`config.mk`:
```
export PLATFORM = asap7
export DESIGN_NAME = cache_miss_controller
export DESIGN_NICKNAME = d
export VERILOG_FILES = /design/src/rtl/cache_ctrl_pkg.sv /design/src/rtl/cache_tag_store.sv /design/src/rtl/cache_miss_controller.sv
export SDC_FILE = /design/constraint.sdc
export NUM_CORES = 1
export LEC_CHECK = 0
export BUFFER_PORTS_ARGS = -buffer_cell BUFx2_ASAP7_75t_R
export CORE_AREA = 1 1 9.8 18.7
export CORNER = BC
export CTS_CLUSTER_SIZE = 16
export DETAILED_ROUTE_END_ITERATION = 16
export DIE_AREA = 0 0 10.8 19.7
export PLACE_DENSITY_LB_ADDON = 0.1
export SLEW_MARGIN = 20
export SYNTH_ARGS = -nofsm -noshare
export SYNTH_HDL_FRONTEND = slang
export SYNTH_SLANG_ARGS = --single-unit
```
`constraint.sdc`:
```
# times in ps, capacitances in fF
create_clock -name clock -period 330 [get_ports clock]
set_clock_uncertainty 20 [all_clocks]
set_input_delay 66 -clock clock [delete_from_list [all_inputs] [get_ports clock]]
set_output_delay 66 -clock clock [all_outputs]
set_load 1 [all_outputs]
```
`src/rtl/cache_ctrl_pkg.sv`:
```
// Shared definitions for the 2-way, 4-set write-back cache miss controller.
// Holds the FSM state type, the geometry constants and the bit layout of one
// way entry: {valid, lru, dirty, tag[2:0], data[2:0]}.
package cache_ctrl_pkg;

  localparam int unsigned TAG_W    = 3;
  localparam int unsigned IDX_W    = 2;
  localparam int unsigned DATA_W   = 3;
  localparam int unsigned NUM_SETS = 1 << IDX_W;

  // Way-entry layout.
  localparam int unsigned ENTRY_W   = 9;
  localparam int unsigned VALID_BIT = 8;
  localparam int unsigned LRU_BIT   = 7;
  localparam int unsigned DIRTY_BIT = 6;
  localparam int unsigned TAG_LSB   = 3;
  localparam int unsigned DATA_LSB  = 0;

  typedef enum logic [2:0] {
    StIdle,
    StLookup,
    StWb,
    StFetch,
    StFill,
    StDone
  } state_e;

  // Packs one way entry in the layout above.
  function automatic logic [ENTRY_W-1:0] make_entry(input logic              valid,
                                                    input logic              lru,
                                                    input logic              dirty,
                                                    input logic [TAG_W-1:0]  tag,
                                                    input logic [DATA_W-1:0] d);
    return {valid, lru, dirty, tag, d};
  endfunction

endpackage

```
`src/rtl/cache_tag_store.sv`:
```
// Tag/state/data array of the cache: NUM_SETS sets x 2 ways of packed entries.
// Ports:
//   clk_i, rst_i     - clock, synchronous active-high clear of every entry
//   rd_idx_i         - set to read; both ways come out combinationally
//   rd_way0_o/1_o    - entries of way 0 / way 1 of that set
//   wr_en_i          - write one way of one set at the next rising edge
//   wr_idx_i/way_i   - set and way being written
//   wr_entry_i       - new entry for that way
module cache_tag_store
  import cache_ctrl_pkg::*;
(
  input  logic               clk_i,
  input  logic               rst_i,
  input  logic [IDX_W-1:0]   rd_idx_i,
  output logic [ENTRY_W-1:0] rd_way0_o,
  output logic [ENTRY_W-1:0] rd_way1_o,
  input  logic               wr_en_i,
  input  logic [IDX_W-1:0]   wr_idx_i,
  input  logic               wr_way_i,
  input  logic [ENTRY_W-1:0] wr_entry_i
);

  logic [NUM_SETS-1:0][1:0][ENTRY_W-1:0] mem_q, mem_d;

  // Every write marks the written way most recent, so the sibling way of the
  // same set loses its LRU bit in the same cycle.
  always_comb begin
    mem_d = mem_q;
    if (wr_en_i) begin
      mem_d[wr_idx_i][wr_way_i]           = wr_entry_i;
      mem_d[wr_idx_i][~wr_way_i][LRU_BIT] = 1'b0;
    end
  end

  always_ff @(posedge clk_i) begin
    if (rst_i) begin
      mem_q <= '0;
    end else begin
      mem_q <= mem_d;
    end
  end

  assign rd_way0_o = mem_q[rd_idx_i][0];
  assign rd_way1_o = mem_q[rd_idx_i][1];

endmodule

```
`src/rtl/cache_miss_controller.sv`:
```
// Miss-sequencing controller for the 2-way, 4-set write-back cache.
// Accepts one CPU request at a time, looks it up in the owned tag store and,
// on a miss, writes back a dirty victim, refills from memory and installs.
// Ports:
//   clock, reset       - rising-edge clock, synchronous active-high reset
//   req/wren/address/data - CPU request, sampled when req & ready
//   ready              - high in IDLE only
//   resp_valid         - one-cycle pulse in DONE with dadoParaCPU and hit
//   writeBack          - high in the write-back cycle
//   mem_addr/mem_wdata/mem_wren - main-memory port; mem_rdata one cycle after
module cache_miss_controller #(
  parameter int unsigned TAG_W  = cache_ctrl_pkg::TAG_W,
  parameter int unsigned IDX_W  = cache_ctrl_pkg::IDX_W,
  parameter int unsigned DATA_W = cache_ctrl_pkg::DATA_W
) (
  input  logic                   clock,
  input  logic                   reset,
  input  logic                   req,
  input  logic                   wren,
  input  logic [TAG_W+IDX_W-1:0] address,
  input  logic [DATA_W-1:0]      data,
  output logic                   ready,
  output logic                   resp_valid,
  output logic [DATA_W-1:0]      dadoParaCPU,
  output logic                   hit,
  output logic                   writeBack,
  output logic [TAG_W+IDX_W-1:0] mem_addr,
  output logic [DATA_W-1:0]      mem_wdata,
  output logic                   mem_wren,
  input  logic [DATA_W-1:0]      mem_rdata
);
  import cache_ctrl_pkg::*;

  localparam int unsigned AW = TAG_W + IDX_W;

  state_e            state_q, state_d;
  logic              wren_q, wren_d;
  logic [AW-1:0]     addr_q, addr_d;
  logic [DATA_W-1:0] wdata_q, wdata_d;
  logic              victim_q, victim_d;
  logic              hit_q, hit_d;
  logic [DATA_W-1:0] rdata_q, rdata_d;
  logic [AW-1:0]     mem_addr_q, mem_addr_d;
  logic [DATA_W-1:0] mem_wdata_q, mem_wdata_d;

  logic [TAG_W-1:0]   tag;
  logic [IDX_W-1:0]   idx;
  logic [ENTRY_W-1:0] e0, e1, hit_entry, victim_entry, wr_entry;
  logic               way0_hit, way1_hit, hit_any, hit_way, victim, victim_dirty, wr_en, wr_way;

  assign tag = addr_q[AW-1:IDX_W];
  assign idx = addr_q[IDX_W-1:0];

  cache_tag_store u_store (
    .clk_i     (clock),
    .rst_i     (reset),
    .rd_idx_i  (idx),
    .rd_way0_o (e0),
    .rd_way1_o (e1),
    .wr_en_i   (wr_en),
    .wr_idx_i  (idx),
    .wr_way_i  (wr_way),
    .wr_entry_i(wr_entry)
  );

  // Lookup and victim choice on the latched request.
  always_comb begin
    way0_hit = e0[VALID_BIT] && (e0[TAG_LSB +: TAG_W] == tag);
    way1_hit = e1[VALID_BIT] && (e1[TAG_LSB +: TAG_W] == tag);
    hit_any  = way0_hit || way1_hit;
    hit_way  = !way0_hit;  // way 0 wins a double match
    hit_entry = hit_way ? e1 : e0;
    if (!e0[VALID_BIT])      victim = 1'b0;
    else if (!e1[VALID_BIT]) victim = 1'b1;
    else                     victim = e0[LRU_BIT];  // way with LRU=0
    victim_entry = victim ? e1 : e0;
    victim_dirty = victim_entry[VALID_BIT] && victim_entry[DIRTY_BIT];
  end

  // State register.
  always_ff @(posedge clock) begin
    if (reset) state_q <= StIdle;
    else       state_q <= state_d;
  end

  // Next-state logic.
  always_comb begin
    state_d = state_q;
    unique case (state_q)
      StIdle:   if (req) state_d = StLookup;
      StLookup: state_d = hit_any ? StDone : (victim_dirty ? StWb : StFetch);
      StWb:     state_d = StFetch;
      StFetch:  state_d = StFill;
      StFill:   state_d = StDone;
      StDone:   state_d = StIdle;
      default:  state_d = StIdle;
    endcase
  end

  // Datapath next values and array writes. mem_addr/mem_wdata are loaded on
  // entry to WB/FETCH so they are registered yet valid in those cycles.
  always_comb begin
    wren_d      = wren_q;
    addr_d      = addr_q;
    wdata_d     = wdata_q;
    victim_d    = victim_q;
    hit_d       = hit_q;
    rdata_d     = rdata_q;
    mem_addr_d  = mem_addr_q;
    mem_wdata_d = mem_wdata_q;
    wr_en       = 1'b0;
    wr_way      = 1'b0;
    wr_entry    = '0;
    unique case (state_q)
      StIdle: begin
        if (req) begin
          wren_d  = wren;
          addr_d  = address;
          wdata_d = data;
        end
      end
      StLookup: begin
        hit_d = hit_any;
        if (hit_any) begin
          wr_en    = 1'b1;
          wr_way   = hit_way;
          wr_entry = make_entry(1'b1, 1'b1, wren_q | hit_entry[DIRTY_BIT], tag,
                                wren_q ? wdata_q : hit_entry[DATA_LSB +: DATA_W]);
          rdata_d  = wren_q ? wdata_q : hit_entry[DATA_LSB +: DATA_W];
        end else begin
          victim_d = victim;
          if (victim_dirty) begin
            mem_addr_d  = {victim_entry[TAG_LSB +: TAG_W], idx};
            mem_wdata_d = victim_entry[DATA_LSB +: DATA_W];
          end else begin
            mem_addr_d = addr_q;
          end
        end
      end
      StWb: mem_addr_d = addr_q;
      StFill: begin
        wr_en    = 1'b1;
        wr_way   = victim_q;
        wr_entry = make_entry(1'b1, 1'b1, wren_q, tag, wren_q ? wdata_q : mem_rdata);
        rdata_d  = wren_q ? wdata_q : mem_rdata;
      end
      default: ;
    endcase
  end

  always_ff @(posedge clock) begin
    if (reset) begin
      wren_q      <= 1'b0;
      addr_q      <= '0;
      wdata_q     <= '0;
      victim_q    <= 1'b0;
      hit_q       <= 1'b0;
      rdata_q     <= '0;
      mem_addr_q  <= '0;
      mem_wdata_q <= '0;
    end else begin
      wren_q      <= wren_d;
      addr_q      <= addr_d;
      wdata_q     <= wdata_d;
      victim_q    <= victim_d;
      hit_q       <= hit_d;
      rdata_q     <= rdata_d;
      mem_addr_q  <= mem_addr_d;
      mem_wdata_q <= mem_wdata_d;
    end
  end

  // Outputs: decoded from state or straight from registers.
  always_comb begin
    ready       = (state_q == StIdle);
    resp_valid  = (state_q == StDone);
    writeBack   = (state_q == StWb);
    mem_wren    = (state_q == StWb);
    hit         = hit_q;
    dadoParaCPU = rdata_q;
    mem_addr    = mem_addr_q;
    mem_wdata   = mem_wdata_q;
  end

endmodule

```
==> impl_metrics.json <==
{
  "synth_flop_cell": "DFFHQNx1",
  "slowest_stage": "DFFHQNx2",
  "worst_hold_path_type": "input pin to register",
  "m2_length_microns": 610,
  "grt_pass1_vias": 4750,
  "grtUsageTotal_pct": 9.67,
  "firstDrtPassIters": 4,
  "syn_nets": 614,
  "initial_core_util_pct": 48.8,
  "drv_slew": 0,
  "leakagePower_nw": 53.7,
  "tightest_slew_ps": 143,
  "slowest_delay_ps": 46,
  "clock_latency_ps": 50,
  "synth_area_sq_um": 75.0,
  "end_kind": "register",
  "die_w_microns": 10.8,
  "area_growth_pct": 8.46,
  "max-cap-violations": 0,
  "setup_viol_count_final": 0,
  "peakVddDrop_uv": 4070,
  "start_kind": "register",
  "syn_area_per_cell_sq_um": 0.125,
  "drive_above_1_share_pct": 35.7,
  "htree_levels": 3,
  "rsz0062_at_grt": "false",
  "crit_fanout": 39,
  "dp_hpwl_microns": 1150,
  "crit_buf_inv": 3,
  "arrival_ps": 352,
  "seqCellArea_sq_um": 27.1,
  "nets": 629,
  "max-slew-margin-rel_pct": 55.3,
  "clock-sinks": 93,
  "num_rows": 65,
  "cts_tree": "built",
  "path_common_cell": "BUFx6f",
  "core-area_sq_um": 154,
  "pre_cts_slack_ps": 4.09,
  "multi_input_area_sq_um": 40.5,
  "grt_pass1_wl_microns": 2500,
  "synth.most_common_cell": "DFFHQNx1",
  "path_clk_slew_ps": 21,
  "timing.fmax_mhz": 3090,
  "netlist_top_cells_count": "DFFHQNx1, OA211x2, NAND2x1",
  "crit_required_ps": 358,
  "m3_length_microns": 863,
  "top_layer": "M5",
  "synth_cell_type_count": 35,
  "vias": 5209,
  "dr.first_iter.drc_count": 154,
  "viasPerCell": 6.95,
  "setup_ws_ps": 6.04,
  "synth_area_leaders": "DFFHQNx1, OA211x2, NAND2x1",
  "async_flop_share_pct": 0,
  "die_h_microns": 19.7,
  "grt.overflow.total": 0,
  "cts_buffer_depth": 2,
  "port_buffers": 30,
  "drc": 0,
  "p_per_area_mw_per_mm2": 15100,
  "detail_route.wl_per_cell_microns": 2.17,
  "hold_violations": 0,
  "die_area_sq_um": 213,
  "ioPinCount": 31,
  "period_needed_ps": 324,
  "antenna_cells": 0,
  "syn_inst": 599,
  "outcome": "completed",
  "cp_cell_sequence": "BUFx6f -> BUFx6f -> NAND2x1 -> OA211x2 -> OR2x2 -> AND4x2 -> AOI22x1 -> BUFx6f -> OR2x2 -> OA211x2",
  "grt_max_degree": 70,
  "synth_warnings": 1,
  "fin_crit_sh_pct": 98.2,
  "synth_top_cell_area_share_pct": 36.2,
  "ys_seq_area_share_pct": 36.2,
  "cp_top_family": "simple AND/OR/NAND/NOR gates",
  "ant_nets": 0,
  "numCtsBuffers": 9,
  "nFillCells": 875,
  "synth-seq-cells": 93,
  "finish.utilization_pct": 53.0,
  "wl_m4_microns": 105,
  "place_congestion": 0.606,
  "synth_top_area_cell": "DFFHQNx1",
  "path_class": "register to register",
  "fin_setup_tns_ps": 0,
  "finalWirelength_microns": 1620,
  "cts_root_buf": "BUFx4"
}
[per-stage QoR]
step | hold WS [ps] | power (mW) | std cells | area, sq um
2_1_floorplan | 16.8 | 0.852 | 599 | 75.0
3_3_place_gp | 17.8 | 0.906 | 733 | 78.8
3_5_place_dp | 18.1 | 0.906 | 733 | 78.8
4_1_cts | 12.5 | 1.23 | 749 | 81.3
5_1_grt | 11.2 | 1.26 | 749 | 81.3
6_report | 14.6 | 1.23 | 749 | 81.3
[registers in the layout, summed over array words and instances (netlist names)]
register	flops
dadoParaCPU	3
state_q	3
wren_q	1
mem_wdata	3
mem_addr	5
hit	1
addr_q	5
victim_q	1
wdata_q	3
u_store.mem_q	68
[worst reg2reg max path, stage by stage (launching register included)]
cell	delay (ps)
DFFHQNx2	46
BUFx6f	21
BUFx6f	46
NAND2x1	14
OA211x2	22
OR2x2	19
AND4x2	32
AOI22x1	14
BUFx6f	26
OR2x2	36
OA211x2	27
[kinds of logic (layout without fill, tap and decap cells)]
group                  after synthesis  count (layout)  share of synthesized area (%)
buffers and inverters              120             140                           9.92
XOR/XNOR                             6               6                           1.28
flip-flops                          93              93                           36.2
AND/OR/NAND/NOR                    184             184                           22.3
AO/OA/AOI/OAI                      196             196                           30.4
[layout by cell type (no fill, tap or decap), drive strengths merged]
cell type  instances
AOI22              1
XNOR2              6
OR2               17
AND3              16
AOI221             1
NAND2             79
INV               72
NOR3               2
AND2               7
BUF               68
AND4               4
AOI211            10
AO211              1
OR4                5
AOI21             18
OA211             92
AO21              33
NOR2              27
DFFHQN            93
AO32               1
OAI22              4
NAND3              1
OA21              19
OA22               1
OA31               1
OAI21             11
AO221              3
OR3               26
[final cells by class]
| type | count | area share (%) |
|---|---|---|
| clock buffers | 16 | 2.96 |
| inverters | 72 | 3.89 |
| multi-input cells | 386 | 49.8 |
| flip-flops and latches | 93 | 33.4 |
| well taps | 130 | 4.66 |
| repair buffers | 52 | 5.34 |
[timing repair]
| item | CTS | global route |
|---|---|---|
| resized for setup | 0 | 2 |
| setup buffers | 0 | 0 |
| endpoints found under the setup margin | 0 | 3 |
| hold buffers | 0 | 0 |
[power by group]
part	internal [mW]	switching [mW]
clock	0.188	0.147
combinational	0.176	0.218
sequential	0.471	0.0255
total	0.835	0.390
[per-layer routing]
layer,up-vias,track usage (%)
M2,2824,21.6
M1,2088,-
M5,0,2.93
M3,263,20.4
M6,0,0
M4,34,1.78
M7,-,0
[final timing paths]
path,from,to,slack (ps),cells after the start
max reg2reg,addr_q[1]$_SDFFE_PP0P_,u_store.mem_q[61]$_SDFFE_PP0P_,6,10
min reg2reg,u_store.mem_q[26]$_SDFFE_PP0P_,u_store.mem_q[26]$_SDFFE_PP0P_,18,1
min,data[1],wdata_q[1]$_SDFFE_PP0P_,15,2
max,addr_q[1]$_SDFFE_PP0P_,u_store.mem_q[61]$_SDFFE_PP0P_,6,10
(Power assumes the default switching activity.)
